`src/rtl/mem_server_if.sv`:
```
// Request/response bundle between the fetch unit and mem_server.
// The master issues reads and stores; the slave returns registered data.
interface mem_server_if;
    logic [3:0]  adr;
    logic        giveC;
    logic        giveD;
    logic        write_data;
    logic [15:0] com;
    logic [3:0]  data_t;
    logic        dv;
    logic        busy;
    logic        err;
    logic        wr_full;

    modport master (
        output adr, giveC, giveD, write_data,
        input  com, data_t, dv, busy, err, wr_full
    );

    modport slave (
        input  adr, giveC, giveD, write_data,
        output com, data_t, dv, busy, err, wr_full
    );
endinterface

```
`src/rtl/mem_server.sv`:
```
// Command ROM + data RAM server with programmable read latency, busy/err flags
// and a sequential, non-wrapping write region.
//
// state | meaning
// IDLE  | accepting requests; with LATENCY==1 responds at the sampling edge
// WAIT  | request latched, cnt counting down to the response edge (cnt==1)
module mem_server #(
    parameter int          CMD_DEPTH  = 2,
    parameter int          DATA_DEPTH = 7,
    parameter int          WR_BASE    = 4,
    parameter int          LATENCY    = 1,
    parameter logic [15:0] CMD_INIT  [CMD_DEPTH]  = '{16'h0046, 16'h0247},
    parameter logic [3:0]  DATA_INIT [DATA_DEPTH] = '{4'd0, 4'd0, 4'd3, 4'd1, 4'd0, 4'd0, 4'd0}
) (
    input  logic         clk,
    input  logic         rst,
    mem_server_if.slave  bus
);

    localparam logic [4:0] CMD_LIM   = 5'(CMD_DEPTH);
    localparam logic [4:0] DATA_LIM  = 5'(DATA_DEPTH);
    localparam logic [4:0] WR_BASE_L = 5'(WR_BASE);
    localparam logic [4:0] WR_LAST   = 5'(DATA_DEPTH - 1);
    localparam logic [3:0] CNT_LOAD  = 4'(LATENCY - 1);

    typedef enum logic {IDLE, WAIT} state_t;

    state_t      state, state_nxt;
    logic [3:0]  cnt, cnt_nxt;
    logic [3:0]  lat_adr, lat_adr_nxt;
    logic        kind_c, kind_c_nxt;
    logic        kind_d, kind_d_nxt;

    logic        fire;
    logic [3:0]  fire_adr;
    logic        fire_c;
    logic        fire_d;
    logic [15:0] rd_com;
    logic [3:0]  rd_data;
    logic        rd_err;

    logic [3:0]  data_mem [DATA_DEPTH];
    logic [4:0]  wptr;

    always_ff @(posedge clk) begin
        if (rst) begin
            state   <= IDLE;
            cnt     <= 4'd0;
            lat_adr <= 4'd0;
            kind_c  <= 1'b0;
            kind_d  <= 1'b0;
        end else begin
            state   <= state_nxt;
            cnt     <= cnt_nxt;
            lat_adr <= lat_adr_nxt;
            kind_c  <= kind_c_nxt;
            kind_d  <= kind_d_nxt;
        end
    end

    always_comb begin
        state_nxt   = state;
        cnt_nxt     = cnt;
        lat_adr_nxt = lat_adr;
        kind_c_nxt  = kind_c;
        kind_d_nxt  = kind_d;
        fire        = 1'b0;
        fire_adr    = lat_adr;
        fire_c      = kind_c;
        fire_d      = kind_d;
        case (state)
            IDLE: begin
                if (bus.giveC || bus.giveD) begin
                    lat_adr_nxt = bus.adr;
                    kind_c_nxt  = bus.giveC;
                    kind_d_nxt  = bus.giveD;
                    if (LATENCY == 1) begin
                        fire     = 1'b1;
                        fire_adr = bus.adr;
                        fire_c   = bus.giveC;
                        fire_d   = bus.giveD;
                    end else begin
                        cnt_nxt   = CNT_LOAD;
                        state_nxt = WAIT;
                    end
                end
            end
            WAIT: begin
                if (cnt == 4'd1) begin
                    fire      = 1'b1;
                    state_nxt = IDLE;
                end
                cnt_nxt = cnt - 4'd1;
            end
            default: state_nxt = IDLE;
        endcase
    end

    // Loop-based lookups return 0 for out-of-range addresses without
    // ever indexing past the end of either memory.
    always_comb begin
        rd_com  = 16'h0000;
        rd_data = 4'h0;
        for (int i = 0; i < CMD_DEPTH; i++) begin
            if ({1'b0, fire_adr} == 5'(i)) rd_com = CMD_INIT[i];
        end
        for (int i = 0; i < DATA_DEPTH; i++) begin
            if ({1'b0, fire_adr} == 5'(i)) rd_data = data_mem[i];
        end
        rd_err = (fire_c && ({1'b0, fire_adr} >= CMD_LIM)) ||
                 (fire_d && ({1'b0, fire_adr} >= DATA_LIM));
    end

    always_ff @(posedge clk) begin
        if (rst) begin
            bus.dv     <= 1'b0;
            bus.err    <= 1'b0;
            bus.busy   <= 1'b0;
            bus.com    <= 16'h0000;
            bus.data_t <= 4'h0;
        end else begin
            bus.dv   <= fire;
            bus.err  <= fire && rd_err;
            bus.busy <= (state_nxt == WAIT);
            if (fire && fire_c) bus.com    <= rd_com;
            if (fire && fire_d) bus.data_t <= rd_data;
        end
    end

    // Stores run independently of the read FSM; reads see pre-store data.
    always_ff @(posedge clk) begin
        if (rst) begin
            data_mem    <= DATA_INIT;
            wptr        <= WR_BASE_L;
            bus.wr_full <= 1'b0;
        end else if (bus.write_data && !bus.wr_full) begin
            for (int i = 0; i < DATA_DEPTH; i++) begin
                if (wptr == 5'(i)) data_mem[i] <= bus.adr;
            end
            if (wptr == WR_LAST) bus.wr_full <= 1'b1;
            else                 wptr        <= wptr + 5'd1;
        end
    end

endmodule

```
`src/flat_wrapper.sv`:
```
// flat-port wrapper written by rule: the top's interface ports become plain ports
module mem_server_flat 
#(
    parameter int          CMD_DEPTH  = 2,
    parameter int          DATA_DEPTH = 7,
    parameter int          WR_BASE    = 4,
    parameter int          LATENCY    = 1,
    parameter logic [15:0] CMD_INIT  [CMD_DEPTH]  = '{16'h0046, 16'h0247},
    parameter logic [3:0]  DATA_INIT [DATA_DEPTH] = '{4'd0, 4'd0, 4'd3, 4'd1, 4'd0, 4'd0, 4'd0}
)
  (clk, rst, bus_adr, bus_giveC, bus_giveD, bus_write_data, bus_com, bus_data_t, bus_dv, bus_busy, bus_err, bus_wr_full);
  mem_server_if bus_i ();
  input  logic clk;
  input  logic rst;
  input wire logic [$bits(bus_i.adr)-1:0] bus_adr;
  input wire logic [$bits(bus_i.giveC)-1:0] bus_giveC;
  input wire logic [$bits(bus_i.giveD)-1:0] bus_giveD;
  input wire logic [$bits(bus_i.write_data)-1:0] bus_write_data;
  output wire logic [$bits(bus_i.com)-1:0] bus_com;
  output wire logic [$bits(bus_i.data_t)-1:0] bus_data_t;
  output wire logic [$bits(bus_i.dv)-1:0] bus_dv;
  output wire logic [$bits(bus_i.busy)-1:0] bus_busy;
  output wire logic [$bits(bus_i.err)-1:0] bus_err;
  output wire logic [$bits(bus_i.wr_full)-1:0] bus_wr_full;
  assign bus_i.adr = bus_adr;
  assign bus_i.giveC = bus_giveC;
  assign bus_i.giveD = bus_giveD;
  assign bus_i.write_data = bus_write_data;
  assign bus_com = bus_i.com;
  assign bus_data_t = bus_i.data_t;
  assign bus_dv = bus_i.dv;
  assign bus_busy = bus_i.busy;
  assign bus_err = bus_i.err;
  assign bus_wr_full = bus_i.wr_full;
  mem_server #(.CMD_DEPTH(CMD_DEPTH), .DATA_DEPTH(DATA_DEPTH), .WR_BASE(WR_BASE), .LATENCY(LATENCY), .CMD_INIT(CMD_INIT), .DATA_INIT(DATA_INIT)) u_core (.clk(clk), .rst(rst), .bus(bus_i));
endmodule
```
`config.mk`:
```
export PLATFORM = ihp-sg13g2
export DESIGN_NAME = mem_server_flat
export DESIGN_NICKNAME = d
export VERILOG_FILES = /design/src/rtl/mem_server_if.sv /design/src/rtl/mem_server.sv /design/src/flat_wrapper.sv
export SDC_FILE = /design/constraint.sdc
export NUM_CORES = 1
export LEC_CHECK = 0
export BUFFER_PORTS_ARGS = -buffer_cell sg13g2_buf_2
export CORE_MARGIN = 20
export CORE_UTILIZATION = 59
export DETAILED_ROUTE_END_ITERATION = 8
export MAX_ROUTING_LAYER = Metal4
export PLACE_DENSITY = 0.85
export SYNTH_ARGS = -nofsm -noshare
export SYNTH_HDL_FRONTEND = slang
export SYNTH_SLANG_ARGS = --single-unit
export TNS_END_PERCENT = 5
```
`constraint.sdc`:
```
create_clock -name clk -period 1.4 [get_ports clk]
set_input_delay 0.14 -clock clk [delete_from_list [all_inputs] [get_ports clk]]
set_output_delay 0.14 -clock clk [all_outputs]
set_load 0.005 [all_outputs]
```
==> impl_metrics.tcl, run 1 <==
set metrics [dict create \
    die_x_um 135 \
    critPathRequiredTime_ps 1490 \
    drc 0 \
    combPwrFrac 0.084 \
    dr_wl_metal4_um 429 \
    cts-buffers-inserted 9 \
    cpPeakStageDelay_ps 210 \
    cts.sinks 53 \
    routed.top_layer "Metal4" \
    p_int_mw 2.43 \
    clockBufferDepth 2 \
    cts_hold_buf 0 \
    vias_per_cell 5.77 \
    total_leakage_power_nw 185 \
    fin_crit_sh 0.901 \
    dr.pass1.iters 4 \
    synth.cell_area_sq_um 5290 \
    num-fill-cells 401 \
    path_max_fanout 8 \
    min_from "bus_adr[0]" \
    swShare 0.170 \
    clk_latency_ps 230 \
    crit_path_end_kind "flop" \
    slowest_stage "buf_1" \
    rsz0062_at_grt "false" \
    cp-start-kind "flop" \
    dp_hpwl_um 7490 \
    metal3WireLength_um 4090 \
    n_tap_cell 0 \
    clk_pin_slew_ps 50 \
    num_io_pins 33 \
    postRouteAntennaNets 0 \
    path_cells "inv_1 -> o21ai_1 -> buf_1 -> buf_1 -> a221oi_1 -> a21oi_1 -> a21oi_1 -> a221oi_1" \
    syn_to_final_growth_pct 14.2 \
    setup_violations 0 \
    track_usage 0.105 \
    antenna_cells 0 \
    wire_per_inst_um 23.0 \
    grt_max_degree 9 \
    post-cts-setup-buffers 0 \
    rows 24 \
    finalSetupTns_ps 0 \
    die_area_sq_um 18100 \
    htreeDepth 3 \
    grt_pass1_vias 2340 \
    finalNetCount 420 \
    hold_path.class "in -> reg" \
    avgSynthCellArea_sq_um 16.5 \
    clockPowerShare 0.196 \
    power_switching_mw 0.497 \
    grt_antenna_before_repair 0 \
    fp.dieH_um 135 \
    grt_pass1_wl_um 14900 \
    status "complete, no violations" \
    layout_min_cycle_time_ps 1260 \
    finalHoldViolCount 0 \
    cts_tree "built" \
    drive_gt1_frac 0.0971 \
    drv_fanout 0 \
    r2r_start "u_core.bus.busy" \
    globalRouteOverflowTotal 0 \
    wl_um 9480 \
    arrival_ps 1350 \
    ctsResizeCount 0 \
    crit_start "u_core.bus.busy" \
    synth_cell_types 30 \
    coreArea_sq_um 8530 \
    timing.hold.ws_ps 146 \
    start_util 0.619 \
    synth-seq-area-share 0.491 \
    fmax_ghz 0.793 \
    power.density_nw_per_um2 484 \
    drtIter0Drc 157 \
    wl_metal2_um 4960 \
    place.gp.congestion 0.605 \
    max-cap-violations 0 \
    cts-root-buf "buf_4" \
    finalClockSkew_ps 4.37 \
    slew_headroom 0.885 \
    ir_worst_vdd_uv 7770 \
    pwr-share-seq 0.720 \
    synth_seq_cells 53 \
    syn_inst 320 \
    vias 2379 \
    worst_pin_slew_ps 289 \
    ys.warnings.count 1 \
    slew_violations 0 \
    worst-setup-path-type "reg -> reg" \
    final_cell_mix "dfrbpq_1 (53), tiehi (53), nand2_1 (34)" \
    io_buffers 21 \
]
worst max-delay path, delay by kind of cell, from the launching register on:
family / cells / cell delay, ps
AOI/OAI and AO/OA: 5 / 450
DFF: 1 / 190
buffers and inverters: 3 / 480
worst paths after layout:
check,to,slack (ps),cells after the start
worst max register to register,u_core.bus.data_t[0],140,8
worst min register to register,u_core.data_mem[8],310,2
worst max-delay path,u_core.bus.data_t[0],140,8
worst min-delay path,u_core.data_mem[4],150,3
registers in the layout, indices dropped and copies added, names as in the netlist:
register,cells
u_core.kind_d,1
u_core.data_mem,28
u_core.lat_adr,4
u_core.bus.com,2
u_core.bus.busy,1
u_core.kind_c,1
u_core.wptr,5
u_core.bus.data_t,4
u_core.cnt,4
u_core.bus.dv,1
u_core.bus.err,1
u_core.bus.wr_full,1
synth_stat cells, drive strengths merged:
cell / number / share of area
tiehi: 1 / 0.0014
nor3: 13 / 0.026
nor2b: 8 / 0.014
o21ai: 10 / 0.017
nand2: 35 / 0.049
and2: 19 / 0.033
nor4: 3 / 0.010
a21oi: 31 / 0.054
xor2: 2 / 0.0055
dfrbpq: 53 / 0.49
or3: 1 / 0.0024
nand3: 10 / 0.017
inv: 15 / 0.016
nand2b: 16 / 0.027
buf: 29 / 0.044
tielo: 1 / 0.0014
mux2: 30 / 0.10
nor2: 14 / 0.019
or2: 4 / 0.0069
a221oi: 10 / 0.027
a22oi: 8 / 0.016
nand3b: 3 / 0.0072
xnor2: 4 / 0.011
routing by layer:
metal   track usage  vias to the layer above
Metal3        0.115                       77
Metal4      0.00185                        0
Metal5            -                        -
Metal2        0.194                     1058
Metal1            -                     1244
power groups by stage:
stage	clock [mW]	combinational (mW)	sequential, mW
floorplan	0	0.178	2.13
global placement	0	0.232	2.13
detailed placement	0	0.238	2.13
CTS	0.585	0.240	2.11
global route	0.640	0.271	2.11
finish	0.573	0.245	2.11
layout make-up:
type                    instances  area [sq um]  area share
clock buffers                   9           131      0.0216
multi-input cells             221          2360       0.391
flip-flops and latches         53          2600       0.430
clock inverters                 3          16.3     0.00271
tie cells                      64           464      0.0769
repair buffers                 47           383      0.0634
inverters                      15          83.5      0.0138
cell families after synthesis:
| family | share of synthesized area |
|---|---|
| flip-flops | 0.491 |
| XOR/XNOR | 0.0165 |
| multiplexers | 0.103 |
| other | 0.00275 |
| AND/OR/NAND/NOR | 0.212 |
| buffers and inverters | 0.0594 |
| AO/OA/AOI/OAI | 0.115 |
metrics by stage:
| stage | worst slack, ps | utilization | area [sq um] | cells | power [mW] |
|---|---|---|---|---|---|
| after floorplan | 284 | - | 5740 | 382 | 2.30 |
| after detailed placement | 152 | 0.690 | 5890 | 400 | 2.37 |
| after CTS | 169 | 0.707 | 6040 | 412 | 2.93 |
| final | 138 | 0.707 | 6040 | 412 | 2.92 |
| after global routing | 10.4 | 0.707 | 6040 | 412 | 3.02 |
| after global placement | 188 | 0.690 | 5890 | 400 | 2.36 |
(Power assumes the default switching activity.)
==> run 2: changes to the inputs <==
--- a/config.mk
+++ b/config.mk
@@ -7,10 +7,10 @@
 export LEC_CHECK = 0
 export BUFFER_PORTS_ARGS = -buffer_cell sg13g2_buf_2
 export CORE_MARGIN = 20
-export CORE_UTILIZATION = 59
+export CORE_UTILIZATION = 30
 export DETAILED_ROUTE_END_ITERATION = 8
 export MAX_ROUTING_LAYER = Metal4
-export PLACE_DENSITY = 0.85
+export PLACE_DENSITY = 0.5
 export SYNTH_ARGS = -nofsm -noshare
 export SYNTH_HDL_FRONTEND = slang
 export SYNTH_SLANG_ARGS = --single-unit
==> run 2 against run 1 <==
  * Fmax is 1.3% higher
  * Die area is 65% higher
  * Non-clock buffer count is 2 lower
  * Power is 0.29% higher
  * Combinational power hardly changed
  * Final cell count is 0.49% lower
  * Register-to-register slack better by 20 ps
  * Critical path depth is 1 lower
  * Sequential share of layout area is 0.090 points lower
  * Setup slack better by 17 ps
  * Clock-buffer cell count stayed put
==> impl_metrics.tcl, run 2 (synthesis results as in run 1) <==
set metrics [dict create \
    critPathRequiredTime_ps 1500 \
    cts-buffers-inserted 9 \
    path_max_fanout 8 \
    drtIter0Drc 99 \
    wire_per_inst_um 23.9 \
    layout_min_cycle_time_ps 1250 \
    dr.pass1.iters 4 \
    post-place-ws_ps 99.0 \
    drive_gt1_frac 0.107 \
    cp-start-kind "flop" \
    htreeDepth 3 \
    ctsResizeCount 0 \
    ir_worst_vdd_uv 4880 \
    vias_per_cell 5.46 \
    n_tap_cell 0 \
    largest_reg_flops 28 \
    die_x_um 173 \
    coreArea_sq_um 17000 \
    syn_to_final_growth_pct 14.4 \
    cts_hold_buf 0 \
    cts_tree "built" \
    track_usage 0.0664 \
    io_buffers 21 \
    grt_pass1_vias 2417 \
    grt_max_degree 9 \
    fp.dieH_um 173 \
    cts.sinks 53 \
    largest_register "u_core.data_mem" \
    worst_pin_slew_ps 300 \
    grt_pass1_wl_um 15700 \
    finalHoldViolCount 0 \
    vias 2240 \
    num-fill-cells 1144 \
    final_cells 410 \
    post-cts-setup-buffers 0 \
    hold_path.class "in -> reg" \
    cts-root-buf "buf_4" \
    arrival_ps 1350 \
    finalClockSkew_ps 5.98 \
    finalNetCount 418 \
    postRouteAntennaNets 0 \
    dp_hpwl_um 7650 \
    dpl.cell_count 398 \
    max-cap-violations 0 \
    slew_headroom 0.880 \
    final_cell_mix "dfrbpq_1 (53), tiehi (53), nand2_1 (34)" \
    finalSetupTns_ps 0 \
    fin_crit_sh 0.889 \
    die_area_sq_um 29800 \
    clk_latency_ps 240 \
    drc 0 \
    place.gp.congestion 0.594 \
    worst_slack_ps 155 \
    start_util 0.311 \
    grt_antenna_before_repair 0 \
    fmax_ghz 0.803 \
    rsz0062_at_grt "false" \
    slew_violations 0 \
    clockBufferDepth 2 \
    antenna_cells 0 \
    worst-setup-path-type "reg -> reg" \
    total_leakage_power_nw 698 \
    crit_path_end_kind "flop" \
    power.density_nw_per_um2 485 \
    wl_um 9790 \
    setup_violations 0 \
    clk_pin_slew_ps 50 \
    drv_fanout 0 \
    reg_top3 "u_core.data_mem (28), u_core.wptr (5)" \
    globalRouteOverflowTotal 0 \
    status "complete, no violations" \
    num_io_pins 33 \
    timing.hold.ws_ps 88.2 \
    rows 34 \
]
run 2: changes by cell type in the layout (fill, tap and decap cells not counted), sizes merged:
cell / delta
buf: -2
run 2: final timing paths:
path                                              to  cells after the start                 from  slack [ps]
worst max register to register  u_core.bus.data_t[0]                      7      u_core.bus.busy         150
worst min-delay path                   u_core.bus.dv                      2                  rst          90
worst min register to register   u_core.data_mem[24]                      2  u_core.data_mem[24]         310
worst max-delay path            u_core.bus.data_t[0]                      7      u_core.bus.busy         150
run 2: power by group:
part           internal (mW)  total (mW)  switching (mW)
Clock                  0.244       0.584           0.339
Sequential              2.08        2.10          0.0248
Combinational          0.105       0.244           0.139
run 2: routing by layer:
layer / wire length (um) / up-vias / track usage
Metal5: 0 / - / -
Metal4: 141 / 0 / 0
Metal3: 4580 / 19 / 0.0805
Metal2: 5070 / 982 / 0.115
Metal1: - / 1239 / -
run 2: critical path, cell delays in order, from the launching register on:
cell      delay [ps]
dfrbpq_1         190
inv_1             80
o21ai_1          150
buf_1            230
mux2_1           200
inv_1             50
a221oi_1          70
a221oi_1         140
run 2: layout make-up:
class	count	area (sq um)	area share
Multi-Input combinational cell	221	2360	0.391
Tie cell	64	464	0.0768
Sequential cell	53	2600	0.429
Clock buffer	9	131	0.0216
Inverter	15	83.5	0.0138
Clock inverter	3	16.3	0.00270
Timing Repair Buffer	45	396	0.0654
run 2: metrics by stage:
step | total power [mW] | utilization | cell area, sq um
after floorplan | 2.30 | - | 5740
after global placement | 2.38 | 0.347 | 5900
after detailed placement | 2.38 | 0.347 | 5900
after CTS | 2.96 | 0.355 | 6050
after global routing | 3.05 | 0.355 | 6050
final | 2.93 | 0.355 | 6050
==> run 3: changes to the inputs <==
--- a/config.mk
+++ b/config.mk
@@ -10,7 +10,7 @@
 export CORE_UTILIZATION = 30
 export DETAILED_ROUTE_END_ITERATION = 8
 export MAX_ROUTING_LAYER = Metal4
-export PLACE_DENSITY = 0.5
+export PLACE_DENSITY = 0.51
 export SYNTH_ARGS = -nofsm -noshare
 export SYNTH_HDL_FRONTEND = slang
 export SYNTH_SLANG_ARGS = --single-unit
==> constraint.sdc (replaced) <==
create_clock -name clk -period 1.05 [get_ports clk]
set_input_delay 0.105 -clock clk [delete_from_list [all_inputs] [get_ports clk]]
set_output_delay 0.105 -clock clk [all_outputs]
set_load 0.005 [all_outputs]
==> run 3 against run 2 <==
  * The run now ends with negative setup slack unresolved
  * Register-to-register slack got worse by 180 ps
  * Sequential share of layout area down 3.8 points
  * Clock power increased by 41%
  * Global-route usage up 0.15 points
  * Core utilization increased by 3.6 points
  * Fmax rose by 15%
  * Via count up 8.2%
  * Final cell count rose by 14%
==> impl_metrics.tcl, run 3 (synthesis results as in run 1) <==
set metrics [dict create \
    largest_reg_flops 28 \
    crit_path_end_kind "flop" \
    cpPeakStageDelay_ps 200 \
    cp-start-kind "flop" \
    dpl.cell_count 453 \
    n_tap_cell 0 \
    grt_pass1_wl_um 16400 \
    final_cell_mix "buf_1 (63), tiehi (53), dfrbpq_1 (49)" \
    path_cells "inv_2 -> o21ai_1 -> buf_2 -> nand3b_1 -> o21ai_1 -> a21oi_1 -> a221oi_1" \
    slew_headroom 0.919 \
    vias 2424 \
    grt_max_degree 9 \
    cts-root-buf "buf_4" \
    drive_gt1_frac 0.160 \
    syn_to_final_growth_pct 26.0 \
    grt_pass1_vias 2624 \
    clk_latency_ps 240 \
    slew_violations 0 \
    grt_antenna_before_repair 0 \
    fp.dieH_um 173 \
    rows 34 \
    track_usage 0.0679 \
    fmax_ghz 0.927 \
    status "complete, but fails checks" \
    dp_hpwl_um 8280 \
    final_cells 469 \
    clk_pin_slew_ps 50 \
    drtIter0Drc 72 \
    die_x_um 173 \
    pwr-share-seq 0.699 \
    arrival_ps 1170 \
    wire_per_inst_um 21.8 \
    worst_pin_slew_ps 203 \
    cts_hold_buf 0 \
    ir_worst_vdd_uv 4140 \
    dr.pass1.iters 4 \
    setup_violations 7 \
    dr_wl_metal4_um 270 \
    path_max_fanout 7 \
    cts_tree "built" \
    p_int_mw 3.32 \
    layout_min_cycle_time_ps 1080 \
    rsz0062_at_grt "true" \
    worst_slack_ps -28.8 \
    start_util 0.311 \
    finalHoldViolCount 0 \
    cts.sinks 53 \
    combPwrFrac 0.096 \
    wl_um 10200 \
    clockPowerShare 0.206 \
    hold_path.class "in -> reg" \
    die_area_sq_um 29800 \
    slowest_stage "dfrbpq_2" \
    timing.hold.ws_ps 122 \
    finalClockSkew_ps 6.41 \
    num_io_pins 33 \
    violations "negative setup slack" \
    place.gp.congestion 0.592 \
    clockBufferDepth 2 \
    drv_fanout 0 \
    wl_metal2_um 5450 \
    cts-buffers-inserted 9 \
    postRouteAntennaNets 0 \
    crit_path_frequent_cell "o21ai_1" \
    metal3WireLength_um 4490 \
    antenna_cells 0 \
    finalSetupTns_ps -87.2 \
    fin_crit_sh 1.03 \
    max-cap-violations 0 \
    coreArea_sq_um 17000 \
    power.density_nw_per_um2 603 \
    finalNetCount 473 \
    vias_per_cell 5.17 \
    final_common_cell "buf_1" \
    total_leakage_power_nw 672 \
    io_buffers 21 \
    power_switching_mw 0.693 \
    worst-setup-path-type "reg -> reg" \
    reg_top3 "u_core.data_mem (28), u_core.wptr (5)" \
    critPathRequiredTime_ps 1140 \
    swShare 0.172 \
    drc 0 \
    largest_register "u_core.data_mem" \
    htreeDepth 3 \
    globalRouteOverflowTotal 0 \
]
-- run 3: routing by layer --
layer,vias to the layer above,track usage,part of all wire
Metal2,1034,0.120,0.53
Metal1,1358,-,-
Metal5,-,-,0
Metal4,0,0,0.026
Metal3,32,0.0804,0.44
-- run 3: power by group through the flow --
stage	clock network (mW)	registers, mW	logic [mW]
after global placement	0	2.84	0.375
after CTS	0.859	2.80	0.383
after floorplan	0	2.83	0.237
final	0.826	2.81	0.385
after detailed placement	0	2.84	0.377
after global routing	0.936	2.81	0.431
-- run 3: layout make-up --
class | instances | area, sq um
fill | 1101 | 10400
sequential | 53 | 2600
multi-input combinational | 221 | 2420
timing repair buffer | 100 | 909
tie | 64 | 464
clock buffer | 13 | 160
inverter | 15 | 85.3
clock inverter | 3 | 16.3
-- run 3: critical path: cells and delay by family, from the launching register on --
kind / cells / cell delay [ps]
AND/OR/NAND/NOR: 1 / 100
flip-flops: 1 / 200
buffers and inverters: 2 / 200
AO/OA/AOI/OAI: 4 / 440
-- run 3: through the flow --
stage	worst slack [ps]	util	area [sq um]	power (mW)
after floorplan	4.23	-	5740	3.07
after global placement	-134	0.377	6410	3.22
after detailed placement	-160	0.377	6410	3.22
after CTS	-32.1	0.390	6630	4.05
after global routing	-106	0.391	6660	4.17
final	-28.8	0.391	6660	4.02
-- run 3: what timing repair did --
item                                    CTS  global route
pin swaps                                10             7
setup buffers                             0             0
hold endpoints to repair                  0             0
endpoints found under the setup margin   19            37
gates resized for setup                   9             9
-- run 3: path summary, 6_finish.rpt --
kind,start,slack (ps),endpoint,cells past startpoint
hold / removal,rst,120,u_core.data_mem[12],3
hold reg to reg,u_core.data_mem[24],310,u_core.data_mem[24],2
setup reg to reg,u_core.bus.busy,-30,u_core.bus.data_t[0],7
setup / recovery,u_core.bus.busy,-30,u_core.bus.data_t[0],7
